[src/rtl/tlk2711_pkg.sv]
// Character constants, word classes and receive states shared by the tlk2711 TX and RX blocks.
package tlk2711_pkg;

    localparam logic [7:0] K28_5 = 8'hBC;
    localparam logic [7:0] D5_6  = 8'hC5;
    localparam logic [7:0] K27_7 = 8'hFB;
    localparam logic [7:0] K29_7 = 8'hFD;

    localparam logic [15:0] IDLE_WORD = {D5_6, K28_5};
    localparam logic [15:0] SOF_WORD  = {K27_7, K27_7};
    localparam logic [15:0] EOF_WORD  = {K29_7, K29_7};

    typedef enum logic [2:0] {
        WC_IDLE,
        WC_SOF,
        WC_EOF,
        WC_DATA,
        WC_BAD
    } word_class_t;

    typedef enum logic [1:0] {
        ST_UNSYNC,
        ST_IDLE,
        ST_FRAME,
        ST_DISCARD
    } rx_state_t;

    function automatic word_class_t classify(input logic [15:0] rxd,
                                             input logic        kmsb,
                                             input logic        klsb);
        word_class_t c;
        case ({kmsb, klsb})
            2'b00:   c = WC_DATA;
            2'b01:   c = (rxd == IDLE_WORD) ? WC_IDLE : WC_BAD;
            2'b11:   c = (rxd == SOF_WORD) ? WC_SOF :
                         (rxd == EOF_WORD) ? WC_EOF : WC_BAD;
            default: c = WC_BAD;
        endcase
        return c;
    endfunction

endpackage

[src/rtl/tlk2711_rx_frame_pat_chk.sv]
// Incrementing-pattern checker for the decoded payload stream; counts words
// that differ from the previous word + 1 within a frame.
module tlk2711_pat_chk #(
    parameter int unsigned CNT_W = 16
) (
    input  logic             clk,
    input  logic             rst_n,
    input  logic             valid,
    input  logic             sof,
    input  logic [15:0]      data,
    input  logic             clr_cnt,
    output logic [CNT_W-1:0] err_cnt
);

    logic [15:0] exp_q;

    // Both a match and a mismatch resync the expectation to the received word + 1.
    always_ff @(posedge clk) begin
        if (!rst_n) begin
            exp_q   <= '0;
            err_cnt <= '0;
        end else begin
            if (valid)
                exp_q <= data + 16'd1;
            if (clr_cnt)
                err_cnt <= '0;
            else if (valid && !sof && (data != exp_q) && (err_cnt != '1))
                err_cnt <= err_cnt + 1'b1;
        end
    end

endmodule

[src/rtl/tlk2711_rx_frame.sv]
// TLK2711 receive lane: word lock on idles, SOF/EOF frame delineation, error counters.
// Build option TLK2711_RX_PAT_CHECK_EN enables the payload pattern checker.
module tlk2711_rx_frame
    import tlk2711_pkg::*;
#(
    parameter int unsigned MAX_WORDS = 1024,
    parameter int unsigned LOCK_CNT  = 4,
    parameter int unsigned CNT_W     = 16
) (
    input  logic             clk,
    input  logic             rst_n,
    input  logic [15:0]      i_rxd,
    input  logic             i_rklsb,
    input  logic             i_rkmsb,
    input  logic             i_clr_cnt,
    output logic             o_lock,
    output logic [15:0]      o_data,
    output logic             o_valid,
    output logic             o_sof,
    output logic             o_eof,
    output logic             o_frame_err,
    output logic [CNT_W-1:0] o_frame_cnt,
    output logic [CNT_W-1:0] o_err_cnt,
    output logic [CNT_W-1:0] o_pat_err_cnt
);

    localparam int unsigned WC_W  = $clog2(MAX_WORDS + 1);
    localparam int unsigned RUN_W = $clog2(LOCK_CNT + 1);
    localparam logic [WC_W-1:0]  WORD_MAX = WC_W'(MAX_WORDS);
    localparam logic [WC_W-1:0]  WORD_ONE = WC_W'(1);
    localparam logic [RUN_W-1:0] RUN_LAST = RUN_W'(LOCK_CNT - 1);

    word_class_t      wclass;
    rx_state_t        state;
    logic [RUN_W-1:0] run_cnt;
    logic [WC_W-1:0]  word_cnt;
    logic [15:0]      buf_data;

    logic             lock_r, valid_r, sof_r, eof_r, ferr_r;
    logic [15:0]      data_r;
    logic [CNT_W-1:0] frame_cnt_r, err_cnt_r;

    logic             emit, emit_eof, err_evt, good_evt;

    assign wclass = classify(i_rxd, i_rkmsb, i_rklsb);

    // word_cnt doubles as the buffer-occupied flag: non-zero means the
    // buffer holds payload word number word_cnt of the current frame.
    always_comb begin
        emit     = 1'b0;
        emit_eof = 1'b0;
        err_evt  = 1'b0;
        good_evt = 1'b0;
        case (state)
            ST_IDLE: begin
                if (wclass == WC_DATA || wclass == WC_EOF)
                    err_evt = 1'b1;
            end
            ST_FRAME: begin
                case (wclass)
                    WC_DATA: begin
                        if (word_cnt == WORD_MAX) begin
                            err_evt  = 1'b1;
                            emit     = 1'b1;
                            emit_eof = 1'b1;
                        end else begin
                            emit = (word_cnt != '0);
                        end
                    end
                    WC_EOF: begin
                        if (word_cnt != '0) begin
                            emit     = 1'b1;
                            emit_eof = 1'b1;
                            good_evt = 1'b1;
                        end else begin
                            err_evt = 1'b1;
                        end
                    end
                    default: begin
                        err_evt  = 1'b1;
                        emit     = (word_cnt != '0);
                        emit_eof = 1'b1;
                    end
                endcase
            end
            default: ;
        endcase
    end

    always_ff @(posedge clk) begin
        if (!rst_n) begin
            state       <= ST_UNSYNC;
            run_cnt     <= '0;
            word_cnt    <= '0;
            buf_data    <= '0;
            lock_r      <= 1'b0;
            valid_r     <= 1'b0;
            sof_r       <= 1'b0;
            eof_r       <= 1'b0;
            ferr_r      <= 1'b0;
            data_r      <= '0;
            frame_cnt_r <= '0;
            err_cnt_r   <= '0;
        end else begin
            valid_r <= emit;
            sof_r   <= emit && (word_cnt == WORD_ONE);
            eof_r   <= emit && emit_eof;
            ferr_r  <= err_evt;
            if (emit)
                data_r <= buf_data;

            if (i_clr_cnt) begin
                frame_cnt_r <= '0;
                err_cnt_r   <= '0;
            end else begin
                if (good_evt && frame_cnt_r != '1)
                    frame_cnt_r <= frame_cnt_r + 1'b1;
                if (err_evt && err_cnt_r != '1)
                    err_cnt_r <= err_cnt_r + 1'b1;
            end

            if (state == ST_UNSYNC) begin
                if (wclass != WC_IDLE) begin
                    run_cnt <= '0;
                end else if (run_cnt == RUN_LAST) begin
                    state   <= ST_IDLE;
                    lock_r  <= 1'b1;
                    run_cnt <= '0;
                end else begin
                    run_cnt <= run_cnt + 1'b1;
                end
            end else if (wclass == WC_BAD && run_cnt == RUN_LAST) begin
                state   <= ST_UNSYNC;
                lock_r  <= 1'b0;
                run_cnt <= '0;
            end else begin
                run_cnt <= (wclass == WC_BAD) ? run_cnt + 1'b1 : '0;
                case (state)
                    ST_IDLE: begin
                        if (wclass == WC_SOF) begin
                            state    <= ST_FRAME;
                            word_cnt <= '0;
                        end
                    end
                    ST_FRAME: begin
                        case (wclass)
                            WC_DATA: begin
                                if (word_cnt == WORD_MAX) begin
                                    state <= ST_DISCARD;
                                end else begin
                                    buf_data <= i_rxd;
                                    word_cnt <= word_cnt + 1'b1;
                                end
                            end
                            WC_SOF:  word_cnt <= '0;
                            default: state <= ST_IDLE;
                        endcase
                    end
                    ST_DISCARD: begin
                        if (wclass == WC_EOF || wclass == WC_IDLE) begin
                            state <= ST_IDLE;
                        end else if (wclass == WC_SOF) begin
                            state    <= ST_FRAME;
                            word_cnt <= '0;
                        end
                    end
                    default: ;
                endcase
            end
        end
    end

    assign o_lock      = lock_r;
    assign o_data      = data_r;
    assign o_valid     = valid_r;
    assign o_sof       = sof_r;
    assign o_eof       = eof_r;
    assign o_frame_err = ferr_r;
    assign o_frame_cnt = frame_cnt_r;
    assign o_err_cnt   = err_cnt_r;

`ifdef TLK2711_RX_PAT_CHECK_EN
    tlk2711_pat_chk #(
        .CNT_W (CNT_W)
    ) u_pat_chk (
        .clk     (clk),
        .rst_n   (rst_n),
        .valid   (valid_r),
        .sof     (sof_r),
        .data    (data_r),
        .clr_cnt (i_clr_cnt),
        .err_cnt (o_pat_err_cnt)
    );
`else
    assign o_pat_err_cnt = '0;
`endif

endmodule

[config.mk]
export PLATFORM = ihp-sg13g2
export DESIGN_NAME = tlk2711_rx_frame
export DESIGN_NICKNAME = d
export VERILOG_FILES = /design/src/rtl/tlk2711_pkg.sv /design/src/rtl/tlk2711_rx_frame_pat_chk.sv /design/src/rtl/tlk2711_rx_frame.sv
export SDC_FILE = /design/constraint.sdc
export NUM_CORES = 1
export LEC_CHECK = 0
export ABC_AREA = 1
export BUFFER_PORTS_ARGS = -buffer_cell sg13g2_buf_2
export CAP_MARGIN = 10
export CORE_ASPECT_RATIO = 0.9
export CORE_UTILIZATION = 56
export DETAILED_ROUTE_END_ITERATION = 8
export PLACE_DENSITY = 0.82
export SLEW_MARGIN = 20
export SYNTH_ARGS = -nofsm -noshare
export SYNTH_HDL_FRONTEND = slang
export SYNTH_SLANG_ARGS = --single-unit
[constraint.sdc]
create_clock -name clk -period 1.7 [get_ports clk]
set_input_delay 0.425 -clock clk [delete_from_list [all_inputs] [get_ports clk]]
set_output_delay 0.425 -clock clk [all_outputs]
set_load 0.03 [all_outputs]
Word level (Yosys, flattened, before mapping)
Index checks and enable logic that the tools add are counted.
{"block": "totals", "register_bits": 85, "out_inout_bits": 69, "wordCells": 104}
{"block": "op_classes", "n_addsub": 4, "n_eq_ne": 24, "n_mux": 40, "n_bitwise": 4, "reduce_logical": 20}
{"operator": "== test 16 bit, second input constant", "n": 3}
{"operator": "2-to-1 mux 11 bit", "n": 3}
{"operator": "one-hot mux 11 bit (3 select lines)", "n": 1}
{"operator": "adder 16 x 1 -> 16 bit, second input constant", "n": 2}
{"operator": "inequality test 16 bit, second input constant", "n": 2}
{"operator": "2-to-1 mux 3 bit", "n": 8}
{"operator": "one-hot mux 11 bit (2 select lines)", "n": 1}
{"operator": "2-to-1 mux 2 bit", "n": 7}
{"operator": "2-to-1 mux 1 bit", "n": 13}
{"operator": "adder 11 x 1 -> 11 bit, second input constant", "n": 1}
{"operator": "== test 11 x 1 -> 1 bit, second input constant", "n": 1}
{"operator": "== test 11 bit, second input constant", "n": 1}
{"operator": "nonzero test 11 bit", "n": 1}
{"operator": "AND reduction 5 bit", "n": 2}
{"operator": "== test 3 x 2 -> 1 bit, second input constant", "n": 3}
{"operator": "one-hot mux 3 bit (3 select lines)", "n": 1}
{"operator": "one-hot mux 1 bit (2 select lines)", "n": 4}
{"operator": "== test 2 bit, second input constant", "n": 3}
{"operator": "inequality test 3 bit, second input constant", "n": 2}
{"operator": "one-hot mux 2 bit (3 select lines)", "n": 1}
{"operator": "AND reduction 6 bit", "n": 1}
{"operator": "nonzero test 3 bit", "n": 2}
{"operator": "logical AND 1 bit", "n": 5}
{"operator": "inequality test 5 bit, second input constant", "n": 1}
{"operator": "16 further kinds", "n": 23}

Depth between registers and ports, before layout
Gate-level depths: netlist of the first run.
{"block": "depth", "ltp_word": 10, "ltp_mapped": 14, "depth_no_buf": 14}

Worst setup path after synthesis of the first run
OpenSTA, ideal clock, no wires.
{"block": "synth_timing", "path_kind": "reg2reg", "startpoint": "reg frame_cnt_r[1], in the netlist o_frame_cnt[1]", "endpoint": "reg frame_cnt_r[5], in the netlist o_frame_cnt[5]", "setup_ns": 0.119, "arrival_ns": 1.497, "slack_ns": 0.085, "path_stages_with_launch": 13, "path_buffers": 2, "period_less_slack_ns": 1.615, "path_cell_list": "dfrbpq_1 > nand3_1 > nor3_2 > nand4_1 > nor2_2 > nand3_1 > nor3_2 > nand3_1 > buf_4 > buf_16 > nand3_1 > nand2_2 > nor2_2"}
{"block": "synth_between", "elab_chain_len": 2}
{"item": "from (decl)", "line_no": "tlk2711_rx_frame.sv:41", "rtl": "logic [CNT_W-1:0] frame_cnt_r, err_cnt_r;"}
{"item": "from (signal assigned)", "line_no": "tlk2711_rx_frame.sv:117", "rtl": "frame_cnt_r <= frame_cnt_r + 1'b1;"}
{"item": "branches (longest 2 deep; another with adder 16 x 1 -> 16 bit)"}
Several ways; the timed one is not identified.
A chain may end at the register's enable or synchronous reset.

Worst setup path in the final report of the first run
{"block": "layout_timing", "startpoint": "reg err_cnt_r[0], in the netlist o_err_cnt[0]", "endpoint": "reg err_cnt_r[3], in the netlist o_err_cnt[3]"}
{"block": "layout_between", "elab_chain_len": 2}
{"item": "from (decl)", "line_no": "tlk2711_rx_frame.sv:41"}
{"item": "from (signal assigned)", "line_no": "tlk2711_rx_frame.sv:119", "rtl": "err_cnt_r <= err_cnt_r + 1'b1;"}
{"item": "branches (longest 2 deep; another with adder 16 x 1 -> 16 bit)"}
Several ways; the timed one is not identified.

==> flow_summary_export.csv, run 1 <==
group,metric,value,unit
clock_tree,clk_latency,330,ps
worst_setup_path,crit_slowest_cell,"dfrbpq_1",
placed_design,portBuffers,73,
global_route,antenna_found_initial,0,
detailed_routing,wl_per_cell,19.5,µm
worst_setup_path,crit_chain,"nand2_2 > nor3_2 > nand4_1 > nor3_2 > nand3_1 > nor2b_2 > nand4_1 > buf_2 > buf_8 > nand3_1 > nand2_1 > nor2_2",
global_route,busiest_layer,"Metal2",
worst_setup_path,regToRegSetupSlack,90,ps
logic_synthesis,yosys-top-cells-area,"dfrbpq_1 51%, a21oi_1 7.4%, nand2_1 6.5%",
timing,rsz0062_at_grt,"true",
clock_tree,cts_buffers,17,
worst_setup_path,end_kind,"flip-flop",
logic_synthesis,yosys.area.top_type_share,0.507,
global_route,grt_use_metal4,0,
pwr,pwr-share-seq,0.663,
worst_setup_path,cp-startpoint,"o_err_cnt[0]$_SDFFE_PP0P_",
logic_synthesis,synth.distinct_cells,32,
timing,fin_worst_skew,6.13,ps
global_route,use_metal2,0.236,
min_path,hp-class,"reg -> reg",
timing,final_max_slew_viol_count,0,
logic_synthesis,avgSynthCellArea,14.5,µm²
detailed_routing,drt_iter0_drc,314,
floorplanning,die-area,24400,µm²
timing,fmax,0.622,GHz
pwr,p_int,3460,µW
logic_synthesis,ys_ff_latch,85,
worst_setup_path,path_depth,12,
clock_tree,cts_num_sinks,85,
worst_setup_path,cp_data_arrival_time,1820,ps
detailed_routing,ant_nets,0,
timing,drv_fanout,1,
pwr,netSwitchingFraction,0.151,
timing,setup_viol,0,
logic_synthesis,synthTopCellsByCount,"85 x dfrbpq_1, 75 x inv_1, 74 x nand2_1",
logic_synthesis,synth_area_leader_cell,"dfrbpq_1",
final_layout,fin_area,10300,µm²
logic_synthesis,netlist_instances,565,
pwr,pwr-share-clk,0.307,
floorplanning,initial_core_util,0.570,
run_status,violations,"max-fanout violations",
worst_setup_path,cp_max_fo,7,
logic_synthesis,ys_warn_count,1,
run_status,outcome,"finished with violations",
pwr,comb_power_share,0.030,
worst_setup_path,crit_family,"simple AND/OR/NAND/NOR gates",
timing,max_slew_margin,0.914,
worst_setup_path,required,1910,ps
floorplanning,taps,0,
clock_tree,cts_max_path_buffers,2,
worst_setup_path,crit_path_start_kind,"flip-flop",
timing,hold_viol_final,0,
worst_setup_path,r2r_end,"o_err_cnt[3]$_SDFFE_PP0P_",
detailed_routing,routed_wl,15.6,mm
logic_synthesis,syn-cell-area,8220,µm²
clock_tree,path_clk_slew,40,ps
pwr,p_switching,615,µW
global_route,grt_pass1_vias,4067,
clock_tree,cts_tree,"built",
global_route,grt_pass1_wl,24.7,mm
clock_tree,cts_max_level,4,
logic_synthesis,ys.flop_type,"dfrbpq_1",
worst_setup_path,reg2reg_depth,12,
floorplanning,die_h,150,µm
timing,worst_slew_pin_slew,215,ps
placed_design,gp_congestion,0.533,
logic_synthesis,synth.yosys.seq_area_share,0.507,
timing,period_share,0.946,
floorplanning,ios,90,
worst_setup_path,cpPeakStageDelay,190,ps
logic_synthesis,synth.most_common_cell,"dfrbpq_1",
pwr,ir_worst_vdd,9.23,mV
global_route,grt_max_degree,17,
detailed_routing,num_vias,4131,
detailed_routing,dr.pass1.iters,5,
pwr,powerDensity,396,nW/µm²
final_layout,area_growth,25.3,%
detailed_routing,drc,0,
detailed_routing,routed_via_density,5.16,
final_layout,drive_above_1_share,0.167,
clock_tree,clock-root-buffer,"buf_4",
run,maxCapViolCount,0,
timing,min_period,1610,ps
floorplanning,core_region_area,14400,µm²
worst_setup_path,crit_path_end,"o_err_cnt[3]$_SDFFE_PP0P_",
placed_design,place_area,9660,µm²
timing,tns,0,ps
global_route,grtUsagemetal3,0.134,
floorplanning,die_w,163,µm
pwr,leakage,0.306,µW
worst_setup_path,critPathKind,"reg -> reg",
worst_setup_path,crit_buf_inv,2,
global_route,grtUsageTotal,0.0892,
final_layout,antenna_cells,0,
final_layout,fin_nets,813,
global_route,overflow,0,
placed_design,place_hpwl,12.3,mm
floorplanning,num_rows,30,
worst_setup_path,r2r-start,"o_err_cnt[0]$_SDFFE_PP0P_",
-- power groups by stage --
stage	Clock (µW)	Sequential, µW	Combinational, µW
after floorplan	0	2730	83.6
after global placement	0	2730	112
after detailed placement	0	2730	114
after CTS	1280	2700	114
after global routing	1360	2700	137
final	1250	2700	121
-- cells in the final DEF, fill, tap and decap left out, types with 34 or more instances in the layout --
| master | instances |
|---|---|
| dfrbpq_1 | 82 |
| inv_1 | 86 |
| buf_2 | 82 |
| nor2_1 | 45 |
| o21ai_1 | 42 |
| buf_1 | 61 |
| nand3_1 | 34 |
| nand2_1 | 73 |
| a21oi_1 | 66 |
| tiehi | 85 |
-- kinds of logic (layout without fill, tap and decap cells) --
family	Yosys count	count (layout)	synth area share
simple gates	245	245	0.260
buf+inv	114	251	0.0941
compound gates	111	111	0.123
flops	85	85	0.507
xor+xnor	8	8	0.0141
other cells	2	101	0.00177
-- worst register-to-register path, stage delays in order, from the launching register on --
cell	delay, ps
dfrbpq_1	190
nand2_2	70
nor3_2	110
nand4_1	160
nor3_2	160
nand3_1	160
nor2b_2	90
nand4_1	130
buf_2	140
buf_8	90
nand3_1	50
nand2_1	60
nor2_2	60
-- layout make-up --
type / instances / area, µm²
inverters: 78 / 430
tie cells: 101 / 733
repair buffers: 145 / 1220
flip-flops and latches: 85 / 4170
fillers: 708 / 4130
multi-input cells: 364 / 3290
clock inverters: 11 / 59.9
clock buffers: 17 / 392
-- flip-flops by register name (all words and copies together), names as in the netlist --
name and cells:
buf_data 16, o_data 16, o_eof 1, o_err_cnt 16, o_frame_cnt 16, o_frame_err 1, o_lock 1, o_sof 1
o_valid 1, run_cnt 3, state 2, word_cnt 11
-- routing by layer --
| metal | share of wire | routed length [µm] |
|---|---|---|
| Metal2 | 0.56 | 8740 |
| Metal3 | 0.41 | 6410 |
| Metal4 | 0.029 | 459 |
| Metal5 | 0.0012 | 18 |
-- through the flow --
step                      instances  hold WS [ps]  worst slack [ps]  power, µW   util
after floorplan                 664           257              84.6       2820      -
after global placement          756           265             -41.1       2840  0.670
after detailed placement        756           272              -124       2850  0.670
after CTS                       785           278             -14.3       4100  0.702
after global routing            801           273             -71.8       4200  0.714
final                           801           279              91.3       4080  0.714
-- repair_timing --
item | in CTS | in global routing
pin swaps | 1 | 13
setup endpoints to repair | 2 | 31
hold buffers | 0 | 0
resized for setup | 1 | 15
setup buffers | 1 | 17
-- worst min path at each step --
stage	from	depth (start not counted)	end
after floorplan	run_cnt[2]$_SDFF_PN0_	1	run_cnt[2]$_SDFF_PN0_
after global placement	run_cnt[2]$_SDFF_PN0_	1	run_cnt[2]$_SDFF_PN0_
after detailed placement	run_cnt[2]$_SDFF_PN0_	1	run_cnt[2]$_SDFF_PN0_
after CTS	rst_n	3	o_data[14]$_SDFFE_PN0P_
after global routing	rst_n	3	o_data[14]$_SDFFE_PN0P_
final	run_cnt[2]$_SDFF_PN0_	1	run_cnt[2]$_SDFF_PN0_
Power figures use the tool's default switching activity.
==> inputs of run 2 (changes only) <==
--- a/config.mk
+++ b/config.mk
@@ -12,6 +12,7 @@
 export CORE_UTILIZATION = 56
 export DETAILED_ROUTE_END_ITERATION = 8
 export PLACE_DENSITY = 0.82
+export REMOVE_ABC_BUFFERS = 1
 export SLEW_MARGIN = 20
 export SYNTH_ARGS = -nofsm -noshare
 export SYNTH_HDL_FRONTEND = slang
==> run 2 against run 1 <==
Compared with the run above: the flow still finishes with violations (max-fanout violations); flip-flop and latch count stayed put; combinational power is essentially flat; fmax rose by 0.68%; critical path type unchanged; largest cell class unchanged; worst setup slack improved by 11 ps; clock power hardly changed; first-iteration DRC count shrank 2.2%; wire length down 0.88%; sequential share of layout area decreased by 0.47 points; largest power group unchanged; clock-buffer cell count stayed put.
==> flow_summary_export.csv, run 2 (synthesis gave the netlist of run 1 again) <==
group,metric,value,unit
floorplanning,taps,0,
worst_setup_path,cpPeakStageDelay,190,ps
final_layout,drive_above_1_share,0.172,
final_layout,final_cell_mix,"85 x inv_1, 85 x tiehi, 82 x dfrbpq_1, 81 x buf_2",
timing,max_slew_margin,0.917,
pwr,comb_power_share,0.030,
clock_tree,clk_latency,330,ps
worst_setup_path,crit_path_start_kind,"flip-flop",
global_route,antenna_found_initial,0,
clock_tree,postCtsHoldBufs,0,
timing,period_share,0.940,
floorplanning,core_region_area,14400,µm²
floorplanning,initial_core_util,0.570,
worst_setup_path,regToRegSetupSlack,100,ps
detailed_routing,drc,0,
pwr,pwr-share-clk,0.308,
timing,fmax,0.626,GHz
worst_setup_path,cp-startpoint,"o_err_cnt[0]$_SDFFE_PP0P_",
run_status,outcome,"finished with violations",
worst_setup_path,r2r-start,"o_err_cnt[0]$_SDFFE_PP0P_",
worst_setup_path,crit_slowest_cell,"dfrbpq_2",
worst_setup_path,r2r_end,"o_err_cnt[6]$_SDFFE_PP0P_",
final_layout,fin_area,10400,µm²
clock_tree,cts_buffers,17,
worst_setup_path,end_kind,"flip-flop",
detailed_routing,dr.pass1.iters,4,
run,maxCapViolCount,0,
placed_design,place_hpwl,12.2,mm
final_layout,antenna_cells,0,
detailed_routing,ant_nets,0,
clock_tree,cts_max_path_buffers,2,
worst_setup_path,crit_path_end,"o_err_cnt[6]$_SDFFE_PP0P_",
worst_setup_path,required,1910,ps
run_status,violations,"max-fanout violations",
detailed_routing,wl_per_cell,19.0,µm
timing,final_max_slew_viol_count,0,
pwr,ir_worst_vdd,4.45,mV
floorplanning,ios,90,
timing,drv_fanout,1,
timing,tns,0,ps
floorplanning,die-area,24400,µm²
final_layout,utilization,0.722,
final_layout,fin_nets,826,
timing,rsz0062_at_grt,"true",
worst_setup_path,reg2reg_depth,12,
detailed_routing,num_vias,4225,
detailed_routing,routed_wl,15.5,mm
global_route,grt_pass1_vias,4064,
global_route,overflow,0,
detailed_routing,drt_iter0_drc,307,
timing,setup_viol,0,
pwr,pwr-share-seq,0.662,
worst_setup_path,critPathKind,"reg -> reg",
clock_tree,path_clk_slew,40,ps
placed_design,place_area,9760,µm²
floorplanning,num_rows,30,
floorplanning,die_w,163,µm
pwr,powerDensity,392,nW/µm²
pwr,leakage,0.300,µW
timing,fin_worst_skew,5.80,ps
worst_setup_path,crit_chain,"nand2_2 > nor3_2 > nand4_1 > nor3_2 > nand3_1 > nor2b_2 > nand4_1 > buf_2 > buf_4 > nand3_1 > nand2_1 > nor2_2",
timing,hold_viol_final,0,
timing,worst_slew_pin_slew,209,ps
min_path,hp-class,"reg -> reg",
global_route,grtUsageTotal,0.0877,
global_route,grt_max_degree,17,
clock_tree,cts_max_level,4,
placed_design,gp_congestion,0.484,
pwr,p_switching,617,µW
worst_setup_path,cp_data_arrival_time,1810,ps
clock_tree,cts_tree,"built",
worst_setup_path,cp_max_fo,7,
placed_design,portBuffers,73,
pwr,netSwitchingFraction,0.151,
timing,min_period,1600,ps
detailed_routing,routed_via_density,5.19,
clock_tree,clock-root-buffer,"buf_4",
pwr,p_int,3460,µW
final_layout,area_growth,26.8,%
floorplanning,die_h,150,µm
global_route,grt_pass1_wl,24.7,mm
clock_tree,cts_num_sinks,85,
run 2: power groups by stage:
stage | clock network [µW] | logic [µW] | registers, µW
after CTS | 1280 | 115 | 2700
after detailed placement | 0 | 115 | 2730
final | 1250 | 122 | 2700
after global routing | 1360 | 137 | 2700
after floorplan | 0 | 66.3 | 2730
after global placement | 0 | 112 | 2730
run 2: final cells by class:
class / instances / area [µm²]
clock buffers: 17 / 392
clock inverters: 11 / 59.9
fillers: 707 / 4010
inverters: 78 / 432
multi-input cells: 364 / 3300
flip-flops and latches: 85 / 4170
tie cells: 101 / 733
repair buffers: 158 / 1330
run 2: how the worst min path moves through the flow:
stage	start	depth (start not counted)	to
2_1_floorplan	run_cnt[2]$_SDFF_PN0_	1	run_cnt[2]$_SDFF_PN0_
3_3_place_gp	run_cnt[2]$_SDFF_PN0_	1	run_cnt[2]$_SDFF_PN0_
3_5_place_dp	run_cnt[2]$_SDFF_PN0_	1	run_cnt[2]$_SDFF_PN0_
4_1_cts	run_cnt[2]$_SDFF_PN0_	1	run_cnt[2]$_SDFF_PN0_
5_1_grt	i_rxd[2]	3	buf_data[2]$_SDFFE_PN0P_
6_report	run_cnt[2]$_SDFF_PN0_	1	run_cnt[2]$_SDFF_PN0_
run 2: timing repair:
action | in CTS | in global routing
gates resized for setup | 0 | 14
endpoints found under the hold margin | 0 | 0
setup buffers | 0 | 21
setup endpoints to repair | 0 | 29
run 2: metal layers:
layer / vias up / GRT usage / routed length [µm]
Metal5: - / 0 / 3
Metal4: 2 / 0.00230 / 653
Metal1: 2276 / - / -
Metal2: 1809 / 0.243 / 8870
Metal3: 138 / 0.121 / 5970
run 2: worst max-delay path: cells and delay by family (launching register included):
| kind | cells | cell delay (ps) |
|---|---|---|
| buf+inv | 2 | 210 |
| flops | 1 | 190 |
| simple gates | 10 | 1080 |
run 2: stage by stage:
stage               worst slack, ps  hold slack, ps  power (µW)  instances
floorplan                      -285             257        2800        628
global placement              -62.0             266        2840        766
finish                          102             279        4080        814
detailed placement             -136             272        2850        766
global route                  -68.5             285        4200        814
CTS                            27.7             283        4100        794
==> inputs of run 3 (changes only) <==
--- a/config.mk
+++ b/config.mk
@@ -11,7 +11,7 @@
 export CORE_ASPECT_RATIO = 0.9
 export CORE_UTILIZATION = 56
 export DETAILED_ROUTE_END_ITERATION = 8
-export PLACE_DENSITY = 0.82
+export PLACE_DENSITY = 0.89
 export REMOVE_ABC_BUFFERS = 1
 export SLEW_MARGIN = 20
 export SYNTH_ARGS = -nofsm -noshare
==> run 3 against run 2 <==
Compared with the run above: critical path type unchanged; die area is the same; cell area fell by 0.54%; worst setup slack got worse by 88 ps; cell count fell by 0.12%; global-route usage is 0.26 points higher; fmax down 5.2%; via count up 1.8%; largest power group unchanged; worst hold slack worse by 2.2 ps; the flow still finishes with violations (max-fanout violations).
==> flow_summary_export.csv, run 3 (synthesis gave the netlist of run 1 again) <==
group,metric,value,unit
floorplanning,die-area,24400,µm²
final_layout,antenna_cells,0,
placed_design,dp_slack,-95.5,ps
floorplanning,initial_core_util,0.570,
timing,whs,277,ps
detailed_routing,num_vias,4301,
pwr,ir_worst_vdd,4.31,mV
pwr,powerDensity,394,nW/µm²
placed_design,portBuffers,73,
placed_design,gp_congestion,0.516,
global_route,grt_pass1_vias,4095,
clock_tree,clk_latency,340,ps
final_layout,fin_nets,825,
timing,max_slew_margin,0.915,
detailed_routing,dr.pass1.iters,4,
timing,fmax,0.593,GHz
timing,hold_viol_final,0,
timing,final_max_slew_viol_count,0,
timing,setup_slack,14.6,ps
placed_design,place_hpwl,12.4,mm
timing,period_share,0.991,
clock_tree,cts_max_path_buffers,2,
timing,worst_slew_pin_slew,213,ps
min_path,hp-class,"reg -> reg",
final_layout,n_fill_cell,707,
run_status,outcome,"finished with violations",
clock_tree,cts_buffers,17,
worst_setup_path,cp_data_arrival_time,1910,ps
clock_tree,cts_tree,"built",
floorplanning,core_region_area,14400,µm²
worst_setup_path,end_kind,"flip-flop",
floorplanning,taps,0,
clock_tree,cts_num_sinks,85,
floorplanning,ios,90,
global_route,grt_max_degree,17,
clock_tree,cts_max_level,4,
floorplanning,num_rows,30,
pwr,leakage,0.302,µW
timing,fin_worst_skew,10.3,ps
detailed_routing,drc,0,
clock_tree,path_clk_slew,40,ps
detailed_routing,wl_per_cell,19.8,µm
worst_setup_path,cp_max_fo,5,
final_layout,final_cell_mix,"86 x inv_1, 85 x tiehi, 83 x dfrbpq_1, 83 x buf_2, 74 x buf_1",
worst_setup_path,crit_path_start_kind,"flip-flop",
timing,setup_viol,0,
final_layout,final_common_cell,"inv_1",
timing,drv_fanout,1,
clock_tree,clock-root-buffer,"buf_4",
detailed_routing,routed_wl,16.1,mm
global_route,overflow,0,
floorplanning,die_w,163,µm
detailed_routing,ant_nets,0,
global_route,grt_pass1_wl,25.2,mm
final_layout,area_growth,26.1,%
final_layout,drive_above_1_share,0.162,
worst_setup_path,critPathKind,"reg -> reg",
run_status,violations,"max-fanout violations",
detailed_routing,routed_via_density,5.29,
run,maxCapViolCount,0,
worst_setup_path,required,1930,ps
floorplanning,die_h,150,µm
clock_tree,postCtsHoldBufs,0,
global_route,grtUsageTotal,0.0904,
timing,min_period,1690,ps
detailed_routing,drt_iter0_drc,325,
global_route,antenna_found_initial,0,
[run 3: changes by cell type in the layout (fill, tap and decap cells not counted), moves of 2 or more]
cell	change
buf_1	+2
a21oi_1	+2
buf_2	+2
buf_4	-5
a21oi_2	-2
[run 3: repair_timing]
item,CTS,global route
pin swaps,1,8
setup buffers,1,18
resized for setup,0,11
setup endpoints to repair,4,27
[run 3: report_power, final]
part	internal [µW]	switching [µW]
clock network	729	526
registers	2700	0.0000401
logic	30.1	93.5
[run 3: path summary, 6_finish.rpt]
kind                          startpoint                           end  slack, ps  depth (start not counted)
max reg2reg  o_frame_cnt[2]$_SDFFE_PP0P_  o_frame_cnt[12]$_SDFFE_PP0P_         10                         11
min                run_cnt[2]$_SDFF_PN0_         run_cnt[2]$_SDFF_PN0_        280                          1
min reg2reg        run_cnt[2]$_SDFF_PN0_         run_cnt[2]$_SDFF_PN0_        280                          1
max          o_frame_cnt[2]$_SDFFE_PP0P_  o_frame_cnt[12]$_SDFFE_PP0P_         10                         11
[run 3: routing by layer]
layer,wire length (µm),GRT usage
Metal5,0,0
Metal4,796,0.00288
Metal3,6140,0.119
Metal2,9200,0.258
[run 3: area by class of cell]
class                      instances  area (µm²)  area share
clock buffer                      17         392      0.0378
clock inverter                    11        59.9     0.00578
inverter                          78         430      0.0415
multi-input combinational        364        3290       0.317
sequential                        85        4170       0.402
tie                              101         733      0.0708
timing repair buffer             157        1290       0.125
[run 3: critical path, cell delays in order (launching register included)]
cell,delay [ps]
dfrbpq_2,200
nand3_1,130
nor3_2,130
nand4_1,160
buf_1,120
nor3_2,110
nand4_1,200
nor3_2,240
buf_1,130
nor3_1,40
nor2b_1,80
nor2_1,40
[run 3: through the flow]
step / TNS, ps / instance area, µm² / util / instances / power (µW)
4_1_cts: 0 / 10200 / 0.707 / 795 / 4100
2_1_floorplan: -3260 / 8590 / - / 628 / 2800
5_1_grt: -932 / 10400 / 0.718 / 813 / 4200
6_report: 0 / 10400 / 0.718 / 813 / 4080
3_3_place_gp: -168 / 9740 / 0.675 / 766 / 2840
3_5_place_dp: -1440 / 9740 / 0.675 / 766 / 2850
